File: src/rtl/uart_tx_ctrl.sv
// uart_tx_ctrl: pops the TX FIFO and serializes each byte LSB-first.
// Define UART_TX_PARITY_EN to add a parity bit (PARITY_ODD selects odd).
module uart_tx_ctrl #(
  parameter int DATA_WIDTH   = 8,
  parameter int CLKS_PER_BIT = 868,
  parameter int STOP_BITS    = 1,
`ifdef UART_TX_PARITY_EN
  parameter bit PARITY_ODD   = 1'b0,
`endif
  parameter int CNT_WIDTH    = $clog2(CLKS_PER_BIT)
) (
  input  logic                  clk,
  input  logic                  rstn,
  input  logic                  enable,
  input  logic                  fifo_empty,
  input  logic [DATA_WIDTH-1:0] fifo_rd_data,
  output logic                  fifo_rd_en,
  output logic                  tx,
  output logic                  busy,
  output logic                  frame_done
);

  localparam int IDX_W = $clog2(DATA_WIDTH + 1);

  typedef enum logic [2:0] {
    IDLE,
    FETCH,
    LOAD,
    START,
    DATA,
`ifdef UART_TX_PARITY_EN
    PARITY,
`endif
    STOP
  } state_t;

  state_t                state_q, state_d;
  logic [CNT_WIDTH-1:0]  cnt_q, cnt_d, cnt_nxt;
  logic [IDX_W-1:0]      idx_q, idx_d;
  logic [DATA_WIDTH-1:0] shift_q, shift_d;
  logic                  tx_q, tx_d;
  logic                  rd_en_q, rd_en_d;
  logic                  bit_end;
`ifdef UART_TX_PARITY_EN
  logic                  par_q, par_d;
`endif

  assign bit_end = (cnt_q == CNT_WIDTH'(CLKS_PER_BIT - 1));
  assign cnt_nxt = bit_end ? '0 : cnt_q + CNT_WIDTH'(1);

  always_ff @(posedge clk or negedge rstn) begin
    if (!rstn) begin
      state_q <= IDLE;
      cnt_q   <= '0;
      idx_q   <= '0;
      shift_q <= '0;
      tx_q    <= 1'b1;
      rd_en_q <= 1'b0;
`ifdef UART_TX_PARITY_EN
      par_q   <= 1'b0;
`endif
    end else begin
      state_q <= state_d;
      cnt_q   <= cnt_d;
      idx_q   <= idx_d;
      shift_q <= shift_d;
      tx_q    <= tx_d;
      rd_en_q <= rd_en_d;
`ifdef UART_TX_PARITY_EN
      par_q   <= par_d;
`endif
    end
  end

  always_comb begin
    state_d    = state_q;
    cnt_d      = cnt_nxt;
    idx_d      = idx_q;
    shift_d    = shift_q;
    tx_d       = tx_q;
    rd_en_d    = 1'b0;
    frame_done = 1'b0;
`ifdef UART_TX_PARITY_EN
    par_d      = par_q;
`endif
    unique case (state_q)
      IDLE: begin
        tx_d  = 1'b1;
        cnt_d = '0;
        idx_d = '0;
        if (enable && !fifo_empty) begin
          rd_en_d = 1'b1;
          state_d = FETCH;
        end
      end
      FETCH: begin
        cnt_d   = '0;
        state_d = LOAD;
      end
      LOAD: begin
        cnt_d   = '0;
        shift_d = fifo_rd_data;
        tx_d    = 1'b0;
        state_d = START;
`ifdef UART_TX_PARITY_EN
        par_d   = (^fifo_rd_data) ^ PARITY_ODD;
`endif
      end
      START: begin
        if (bit_end) begin
          idx_d   = '0;
          tx_d    = shift_q[0];
          state_d = DATA;
        end
      end
      DATA: begin
        if (bit_end) begin
          shift_d = shift_q >> 1;
          tx_d    = shift_d[0];
          idx_d   = idx_q + IDX_W'(1);
          if (idx_q == IDX_W'(DATA_WIDTH - 1)) begin
            idx_d   = '0;
`ifdef UART_TX_PARITY_EN
            tx_d    = par_q;
            state_d = PARITY;
`else
            tx_d    = 1'b1;
            state_d = STOP;
`endif
          end
        end
      end
`ifdef UART_TX_PARITY_EN
      PARITY: begin
        if (bit_end) begin
          tx_d    = 1'b1;
          state_d = STOP;
        end
      end
`endif
      STOP: begin
        if (bit_end) begin
          if (idx_q == IDX_W'(STOP_BITS - 1)) begin
            frame_done = 1'b1;
            idx_d      = '0;
            state_d    = IDLE;
          end else begin
            idx_d = idx_q + IDX_W'(1);
          end
        end
      end
      default: state_d = IDLE;
    endcase
  end

  assign tx         = tx_q;
  assign fifo_rd_en = rd_en_q;
  assign busy       = (state_q != IDLE);

endmodule

File: config.mk
export PLATFORM = ihp-sg13g2
export DESIGN_NAME = uart_tx_ctrl
export DESIGN_NICKNAME = d
export VERILOG_FILES = /design/src/rtl/uart_tx_ctrl.sv
export SDC_FILE = /design/constraint.sdc
export NUM_CORES = 1
export LEC_CHECK = 0
export BUFFER_PORTS_ARGS = -buffer_cell sg13g2_buf_2
export CORE_MARGIN = 20
export CORE_UTILIZATION = 50
export CTS_CLUSTER_DIAMETER = 40
export DETAILED_ROUTE_END_ITERATION = 8
export GPL_TIMING_DRIVEN = 0
export PLACE_DENSITY = 0.71
export SLEW_MARGIN = 10
export SYNTH_ARGS = -nofsm -noshare
export SYNTH_HDL_FRONTEND = slang
export SYNTH_SLANG_ARGS = --single-unit
File: constraint.sdc
create_clock -name clk -period 1.4 [get_ports clk]
set_input_delay 0.21 -clock clk [delete_from_list [all_inputs] [get_ports clk]]
set_output_delay 0.21 -clock clk [all_outputs]
set_load 0.02 [all_outputs]
# After elaboration in Yosys (flattened, before gate mapping)
# Index checks and enable logic that the tools add are counted.
[totals] register_bits=27 in_bits=12 output_inout_bits=4 word_cells=60
[op_classes] n_addsub=2 eq_ne=13 mux=26 n_reduce_logical=13
[ops] op="$mux W10" n=2
[ops] op="$mux W4" n=5
[ops] op="$mux W3" n=6
[ops] op="$pmux W3 S6" n=1
[ops] op="$pmux W4 S4" n=1
[ops] op="$pmux W8 S2" n=1
[ops] op="$ne A2 B2 Y1 const B" n=6
[ops] op="$add A10 B1 Y10 const B" n=1
[ops] op="$eq A10 B10 Y1 const B" n=1
[ops] op="$mux W1" n=8
[ops] op="$mux W8" n=1
[ops] op="$reduce_bool A4 Y1" n=2
[ops] op="$eq A3 B2 Y1 const B" n=2
[ops] op="$eq A3 B3 Y1 const B" n=2
[ops] op="$reduce_and A6 Y1" n=1
[ops] op="$add A4 B1 Y4 const B" n=1
[ops] op="$eq A4 B3 Y1 const B" n=1
[ops] op="$logic_not A4 Y1" n=1
[ops] op="$pmux W1 S4" n=1
[ops] op="$reduce_and A4 Y1" n=1
[ops] op="$eq A3 B1 Y1 const B" n=1
[ops] op="$logic_not A3 Y1" n=1
[ops] op="$reduce_and A3 Y1" n=1
[ops] op="$reduce_bool A3 Y1" n=1
[ops] op="other kinds (5)" n=5

# Logic depth before layout (Yosys ltp)
# Gate-level depths: netlist (run 1).
[logic_depth] word_depth=4 depth_mapped=6 ltp_nobuf=5

# Least setup slack after synthesis (run 1)
# No wires, ideal clock.
[synth_timing] kind="register -> register" start="register cnt_q[1]" end="register shift_q[1]" setup_time_ps=118 arrival_time_ps=1045 required_time_ps=1282 slack_ps=237 path_stages_with_launch=7 n_path_buf=1 cell_sequence="dfrbpq_1 nand4_1 nor4_2 a21oi_1 or2_1 buf_2 mux2_1"
[synth_between] elab_chain_cells=3
[synth_rtl] item="from (decl)" line="38" rtl="logic [CNT_WIDTH-1:0] cnt_q, cnt_d, cnt_nxt;"
[synth_rtl] item="from (signal assigned)" line="64" rtl="cnt_q <= cnt_d;"
[synth_rtl] item="$eq A10 B10 Y1" line="48" rtl="assign bit_end = (cnt_q == CNT_WIDTH'(CLKS_PER_BIT - 1));"
[synth_rtl] item="$ne A2 B2 Y1 (no source line)"
[synth_rtl] item="$reduce_and A2 Y1 (no source line)"
[synth_rtl] item="to (signal assigned)" line="66" rtl="shift_q <= shift_d;"
[synth_rtl] item="to (decl)" line="40" rtl="logic [DATA_WIDTH-1:0] shift_q, shift_d;"
# Every way passes these cells.
# A chain may end at the register's enable or synchronous reset.

# Worst setup path in the final report (run 1)
[layout_timing] start="register cnt_q[1]" end="output port frame_done"
[layout_between] elab_chain_cells=3
[layout_rtl] item="$eq A10 B10 Y1" line="48"
[layout_rtl] item="$mux W1" line="142" rtl="if (bit_end) begin"
[layout_rtl] item="$mux W1" line="86" rtl="unique case (state_q)"
[layout_rtl] item="to (decl)" line="20" rtl="output logic frame_done"
# Every way passes these cells.

==> results of run 1 <==
per-stage QoR:
stage	setup slack (ps)	utilization [%]	TNS, ps
global route	-76.9	62.4	-308
global placement	-6.29	56.2	-6.29
finish	11.6	62.4	0
floorplan	237	-	0
detailed placement	-115	57.4	-423
CTS	-9.18	59.8	-9.18
layer usage:
layer | up-vias | wire (um)
Metal1 | 629 | -
Metal2 | 551 | 2710
Metal3 | 6 | 1860
Metal4 | 0 | 24
Metal5 | - | 0
report_power, final:
group          internal (mW)  switching, mW
sequential              1.02        0.00445
clock                  0.135          0.172
combinational         0.0198         0.0167
total                   1.17          0.193
flip-flops by register name, indices dropped and copies added (netlist names):
signal      flops
shift_q         8
idx_q           4
tx              1
fifo_rd_en      1
cnt_q          10
state_q         3
area by class of cell:
cell class	count	area [sq um]	share of cell area, %
clock inverters	1	5.44	0.179
clock buffers	5	72.6	2.39
flip-flops and latches	27	1330	43.8
repair buffers	37	327	10.8
plain buffers	5	59.9	1.97
multi-input cells	110	1190	39.3
inverters	9	49.0	1.61
cell families after synthesis:
logic type	after synthesis	share of synthesized area, %
multiplexers	17	11.9
flip-flops	27	50.9
buffers and inverters	14	3.35
AO/OA/AOI/OAI	25	9.84
XOR/XNOR	8	4.47
AND/OR/NAND/NOR	60	19.6
placed cells by master (no fill, tap or decap), drive strengths merged, types with 4 or more instances in the layout:
master and n:
a21oi 10, a221oi 4, buf 47, dfrbpq 27
inv 10, mux2 17, nand2 14, nand3 8
nor2 20, o21ai 8, or2 5, xnor2 4
xor2 4
cells in the mapped netlist (all sizes together):
| cell type | n |
|---|---|
| nor3 | 2 |
| nor2b | 1 |
| and4 | 1 |
| mux2 | 17 |
| nor4 | 2 |
| or2 | 5 |
| buf | 5 |
| a221oi | 4 |
| xor2 | 4 |
| dfrbpq | 27 |
| a21o | 1 |
| nand2b | 2 |
| and2 | 2 |
| and3 | 1 |
| xnor2 | 4 |
| o21ai | 8 |
| nor2 | 20 |
| a22oi | 2 |
| nand3 | 8 |
| nand4 | 2 |
| a21oi | 10 |
| nand2 | 14 |
| inv | 9 |
critical path, stage by stage (launching register included):
cell and delay [ps]:
dfrbpq_2 210, nand4_1 140, nor4_2 220, and2_1 140, and4_1 180, buf_8 90
path summary, 6_finish.rpt:
check / from / slack (ps) / cells after the start / endpoint
min: enable / 180 / 2 / fifo_rd_en$_DFF_PN0_
min reg2reg: cnt_q[0]$_DFF_PN0_ / 290 / 1 / cnt_q[0]$_DFF_PN0_
max reg2reg: cnt_q[1]$_DFF_PN0_ / 40 / 6 / idx_q[2]$_DFFE_PN0P_
max: cnt_q[1]$_DFF_PN0_ / 10 / 5 / frame_done
min in group asynchronous: rstn / 360 / 2 / idx_q[1]$_DFFE_PN0P_
max in group asynchronous: rstn / 740 / 3 / shift_q[2]$_DFFE_PN0P_
what timing repair did:
item	in CTS	in global routing
hold buffers	0	0
pin swaps	3	5
gates resized for setup	4	8
endpoints found under the setup margin	19	13
setup buffers	4	11
==> qor.yml, run 1 <==
grt_max_degree: 9
drv_fanout: 0
slew_violations: 0
worstMarginPinSlew_ps: 369
startpoint_type: "flop"
wl_per_cell_um: 23.7
grt_busiest_layer: "Metal2"
hold_class: "input port to flop"
dieArea_sq_mm: 0.0126
use_metal4_pct: 0
fmax_ghz: 0.720
vdd_ir_drop_max_uv: 4940
die_h_um: 112
final-hold-violation-count: 0
place.gp.congestion: 0.488
drtPass1Iterations: 4
synth_area_leaders: "dfrbpq_1 51%, mux2_1 12%, nor2_1 5.6%, nand2_1 3.9%, a21oi_1 3.5%"
n_antenna_cell: 0
core_sq_mm: 0.00487
metal2_usage_pct: 14.4
io_pins: 16
synth_top_area_share_pct: 50.9
port_buffers: 15
ys_types: 25
antenna_found_initial: 0
cts_buffers: 5
grt_pass1_wl_um: 7240
cp_max_fo: 4
cts_sinks: 27
area_delta_synth_final_pct: 16.8
ys_ff_latch: 27
die_x_um: 112
setup_violations: 0
wl_um: 4600
cts_max_level: 2
worstPathRequired_ps: 1190
clock_path_buffers: 2
relSlewSlack_pct: 85.3
overflow: 0
syn-num-nets: 163
power_density_mw_per_mm2: 449
ys_seq_area_share_pct: 50.9
cp.arrival_ps: 1180
dp.cells: 174
path_clk_slew_ps: 50
outcome: "finished, final reports clean"
whs_ps: 178
yosys_warnings: 1
syn_avg_cell_area_sq_um: 17.2
worstSkewPairLatency_ps: 210
fillCellCount: 259
avgViaCountPerCell: 6.11
fin_crit_ps: 1390
synthCells: 151
min_period_over_period_pct: 99.2
drive_gt1_share_pct: 14.9
drcViolationCount: 0
ant_nets: 0
fin_total_pwr_mw: 1.36
cts-root-buf: "buf_4"
num_vias: 1186
placed_cell_area_sq_mm: 0.00279
drtIter0Drc: 52
start_util_pct: 53.4
clock_skew_ps: 10.0
tapCellCount: 0
grt_util_all_layers_pct: 5.25
grt_pass1_vias: 1213
rsz0062_at_grt: "true"
gr-usage-metal3_pct: 7.53
dp_hpwl_um: 3310
critPathKind: "flop to output pin"
p_leak_nw: 130
synthesis.area_sq_mm: 0.00260
final_cell_count_no_fill: 194
max-cap-violations: 0
cts_tree: "done"
end_kind: "output pin"
fin_area_sq_mm: 0.00304
synth_top_cell_by_area: "dfrbpq_1"
nets: 207
rows: 18
No activity file was read; power rests on OpenSTA's default activity.
==> run 2, diff against run 1 <==
- BUFFER_PORTS_ARGS: -buffer_cell sg13g2_buf_2 -> default
- CORE_ASPECT_RATIO: default -> 0.75
- DONT_BUFFER_PORTS: default -> 1
- PLACE_DENSITY: 0.71 -> 0.68
==> run 2 against run 1 <==
Die area increased by 0.48%. Critical path type unchanged. Largest cell class unchanged. Worst hold slack got worse by 70 ps. First-iteration DRC count increased by 7.7%.
==> qor.yml, run 2 (synthesis gave the netlist of run 1 again) <==
drtIter0Drc: 56
metal2_length_um: 2160
fin_total_pwr_mw: 1.33
top_layer_used: "Metal4"
clock_skew_ps: 4.48
cp.arrival_ps: 1150
nets: 185
place.gp.congestion: 0.516
clock_path_buffers: 2
worstPathRequired_ps: 1190
wl_per_cell_um: 24.7
dieArea_sq_mm: 0.0126
path_clk_slew_ps: 50
cp_cell_sequence: "nor4_1, and4_2"
overflow: 0
p_leak_nw: 130
n_antenna_cell: 0
outcome: "finished, final reports clean"
grt_util_all_layers_pct: 4.77
core_sq_mm: 0.00471
cts_sinks: 27
avgViaCountPerCell: 6.60
cp_num_buf_inv: 0
start_util_pct: 55.2
drtPass1Iterations: 4
port_buffers: 0
largest_register_ffs: 10
min_period_over_period_pct: 96.9
wl_um: 4240
top_register: "cnt_q"
path_delay_family: "simple AND/OR/NAND/NOR gates"
cp_max_fo: 5
fin_crit_ps: 1360
cts_tree: "done"
hold_class: "input port to asynchronous set/reset pin"
fin_ws_ps: 42.7
worstSkewPairLatency_ps: 200
end_kind: "output pin"
drive_gt1_share_pct: 8.72
worstMarginPinSlew_ps: 437
die_h_um: 102
rr_worst_depth: 7
max-cap-violations: 0
wl_metal3_um: 1980
critPathKind: "flop to output pin"
place_ws_ps: -49.8
vdd_ir_drop_max_uv: 2700
dp_hpwl_um: 3010
worstReg2RegStart: "cnt_q[2]$_DFF_PN0_"
rows: 15
ant_nets: 0
area_delta_synth_final_pct: 7.82
cts_max_level: 2
whs_ps: 108
power_density_mw_per_mm2: 476
slew_violations: 0
antenna_found_initial: 0
rrSetupSlack_ps: 110
setup_violations: 0
startpoint_type: "flop"
drcViolationCount: 0
layout_commonest_cell: "dfrbpq_1"
wl_metal4_um: 96
cts_hold_buffers: 0
max_stage_delay_ps: 400
die_x_um: 123
mostFrequentLayoutCells: "23 x dfrbpq_1, 20 x nor2_1, 17 x buf_1, 17 x mux2_1, 13 x nand2_1"
setup_tns_ps: 0
io_pins: 16
rsz0062_at_grt: "true"
fillCellCount: 260
relSlewSlack_pct: 82.6
fmax_ghz: 0.737
biggestRegsByFlops: "cnt_q (10), shift_q (8), idx_q (4)"
grt_pass1_wl_um: 6810
cts-root-buf: "buf_4"
reg2reg_to: "idx_q[1]$_DFFE_PN0P_"
cts_buffers: 5
final-hold-violation-count: 0
drv_fanout: 0
crit_path_top_delay_cell: "nor4_1"
grt_max_degree: 28
tapCellCount: 0
grt_pass1_vias: 1156
num_vias: 1135
## run 2: cell count changes in the layout (fill, tap and decap cells not counted)
| cell | change |
|---|---|
| buf_2 | -11 |
| buf_4 | -1 |
| and4_1 | -1 |
| and4_2 | +1 |
| buf_1 | -7 |
| buf_8 | -3 |
## run 2: cell type report
cell class / instances / area (sq um) / area share (%)
Buffer: 5 / 38.1 / 1.36
Inverter: 9 / 49.0 / 1.75
Clock buffer: 5 / 72.6 / 2.59
Multi-Input combinational cell: 110 / 1200 / 42.7
Sequential cell: 27 / 1330 / 47.4
Timing Repair Buffer: 15 / 112 / 4.01
Clock inverter: 1 / 5.44 / 0.194
## run 2: report_power, final
group          internal [mW]  total [mW]  switching [mW]
clock                  0.134       0.299           0.164
combinational         0.0105      0.0142         0.00368
sequential              1.02        1.02         0.00370
total                   1.16        1.33           0.172
## run 2: what timing repair did
| action | 4_1_cts | 5_1_grt |
|---|---|---|
| gates resized for setup | 0 | 8 |
| cloned | 0 | 0 |
| pin swaps | 1 | 5 |
| setup buffers | 3 | 9 |
| endpoints found under the setup margin | 4 | 12 |
## run 2: routing by layer
metal   vias up  track usage, %
Metal3       21            8.08
Metal5        -               0
Metal4        0               0
Metal1      584               -
Metal2      530            11.4
## run 2: stage by stage
stage	utilization, %	cell area, sq um	instances
after floorplan	-	2600	151
after global routing	59.5	2800	172
after detailed placement	55.8	2630	155
after CTS	58.0	2730	164
final	59.5	2800	172
after global placement	55.2	2600	151
## run 2: worst max path at each step
stage	to	from	slack [ps]	cells past startpoint
after floorplan	shift_q[1]$_DFFE_PN0P_	cnt_q[1]$_DFF_PN0_	240	6
after global placement	idx_q[1]$_DFFE_PN0P_	cnt_q[1]$_DFF_PN0_	20	6
after detailed placement	idx_q[2]$_DFFE_PN0P_	cnt_q[0]$_DFF_PN0_	-50	7
after CTS	frame_done	cnt_q[0]$_DFF_PN0_	4	4
after global routing	frame_done	cnt_q[2]$_DFF_PN0_	-40	4
final	frame_done	idx_q[0]$_DFFE_PN0P_	40	2
==> run 3, diff against run 2 <==
- CORE_ASPECT_RATIO: 0.75 -> default
- clock period: 1.4 -> 1.5 ns (I/O delays scaled with it)
==> run 3 against run 2 <==
Worst setup slack gained 21 ps. Count of clock-buffer cells in the layout unchanged. Power shrank 6.8%. Clock skew grew 4.7 ps. Flip-flop and latch count stayed put. Sequential power decreased by 7%. Final cell count shrank 2.3%. Global-route usage grew 0.10 points. Largest cell class unchanged. Largest power group unchanged. First-iteration DRC count fell by 14%. Clock power shrank 7.4%. Core utilization down 2.6 points.
==> qor.yml, run 3 (synthesis gave the netlist of run 1 again) <==
outcome: "finished, final reports clean"
grt_util_all_layers_pct: 4.87
top_register: "cnt_q"
relSlewSlack_pct: 86.0
p_leak_nw: 144
start_util_pct: 53.4
area_delta_synth_final_pct: 6.56
worstSkewPairLatency_ps: 200
largest_register_ffs: 10
worstReg2RegStart: "cnt_q[5]$_DFF_PN0_"
setup_tns_ps: 0
final_cell_count_no_fill: 168
core_sq_mm: 0.00487
die_x_um: 112
wl_per_cell_um: 24.9
drive_gt1_share_pct: 8.33
worstMarginPinSlew_ps: 350
dieArea_sq_mm: 0.0126
cts_sinks: 27
grt_pass1_vias: 1126
drv_fanout: 0
num_vias: 1072
crit_path_top_delay_cell: "nor4_2"
dp_hpwl_um: 2950
port_buffers: 0
critPathKind: "flop to output pin"
cp_cell_sequence: "nand4_1, nor4_2, and2_2, and4_2"
mostFrequentLayoutCells: "23 x dfrbpq_1, 20 x nor2_1, 17 x mux2_1"
worstPathRequired_ps: 1270
fin_ws_ps: 63.7
ant_nets: 0
rows: 18
vdd_ir_drop_max_uv: 4990
clock_skew_ps: 9.19
final-hold-violation-count: 0
setup_violations: 0
layout_commonest_cell: "dfrbpq_1"
fmax_ghz: 0.696
biggestRegsByFlops: "cnt_q (10), shift_q (8), idx_q (4)"
grt_pass1_wl_um: 6720
cts_buffers: 5
overflow: 0
cp.arrival_ps: 1210
end_kind: "output pin"
io_pins: 16
avgViaCountPerCell: 6.38
max_stage_delay_ps: 270
n_antenna_cell: 0
power_density_mw_per_mm2: 449
crit_start: "cnt_q[5]$_DFF_PN0_"
place_ws_ps: 38.9
nets: 181
cp_max_fo: 4
tapCellCount: 0
path_clk_slew_ps: 60
drcViolationCount: 0
fin_crit_ps: 1440
hold_class: "input port to asynchronous set/reset pin"
whs_ps: 119
drtPass1Iterations: 4
startpoint_type: "flop"
place.gp.congestion: 0.495
slew_violations: 0
clock_path_buffers: 2
max-cap-violations: 0
drtIter0Drc: 48
cts-root-buf: "buf_4"
grt_max_degree: 28
wl_um: 4180
cts_hold_buffers: 0
dp.cells: 155
cts_max_level: 2
min_period_over_period_pct: 95.8
cts_tree: "done"
die_h_um: 112
antenna_found_initial: 0
-- run 3: changes by cell type in the layout (fill, tap and decap cells not counted) --
cell	before	now
buf_1	17	14
nand2_1	13	14
nand2_2	1	0
and2_1	2	1
buf_2	3	2
and2_2	0	1
-- run 3: routing by layer --
metal	GRT usage (%)	wire, um
Metal5	0	0
Metal2	12.1	2340
Metal4	0	18
Metal3	7.88	1820
-- run 3: layout make-up --
class	instances	area (sq um)
clock buffers	5	72.6
inverters	9	49.0
plain buffers	5	38.1
multi-input cells	110	1190
fillers	269	2100
repair buffers	11	81.6
clock inverters	1	5.44
flip-flops and latches	27	1330
-- run 3: repair_timing --
action                     4_1_cts  5_1_grt
gates resized for setup          0        7
pin swaps                        1        3
setup buffers                    3        4
hold endpoints to repair         0        0
setup endpoints to repair        1        4
-- run 3: critical path, delay by kind of cell, from the launching register on --
kind / cells / cell delay, ps
AND/OR/NAND/NOR: 4 / 810
flip-flops: 1 / 210
-- run 3: power by group --
part | switching (mW) | internal [mW] | total [mW]
clock network | 0.152 | 0.125 | 0.277
logic | 0.00352 | 0.00979 | 0.0133
registers | 0.00373 | 0.950 | 0.953
total | 0.159 | 1.08 | 1.24
-- run 3: worst paths after layout --
| check | end | cells after the start | slack (ps) |
|---|---|---|---|
| max | frame_done | 4 | 60 |
| max reg2reg | idx_q[1]$_DFFE_PN0P_ | 8 | 130 |
| min reg2reg | shift_q[4]$_DFFE_PN0P_ | 1 | 320 |
| min in group clk | fifo_rd_en$_DFF_PN0_ | 1 | 130 |
| max in group asynchronous | cnt_q[2]$_DFF_PN0_ | 0 | 1350 |
| min | state_q[0]$_DFFE_PN0P_ | 0 | 120 |
-- run 3: per-stage QoR --
stage	instance area, sq um	power, mW	utilization (%)
3_5_place_dp	2630	0.976	54.0
2_1_floorplan	2600	0.973	-
6_report	2770	1.24	56.9
3_3_place_gp	2600	0.975	53.4
4_1_cts	2730	1.25	56.1
5_1_grt	2770	1.28	56.9
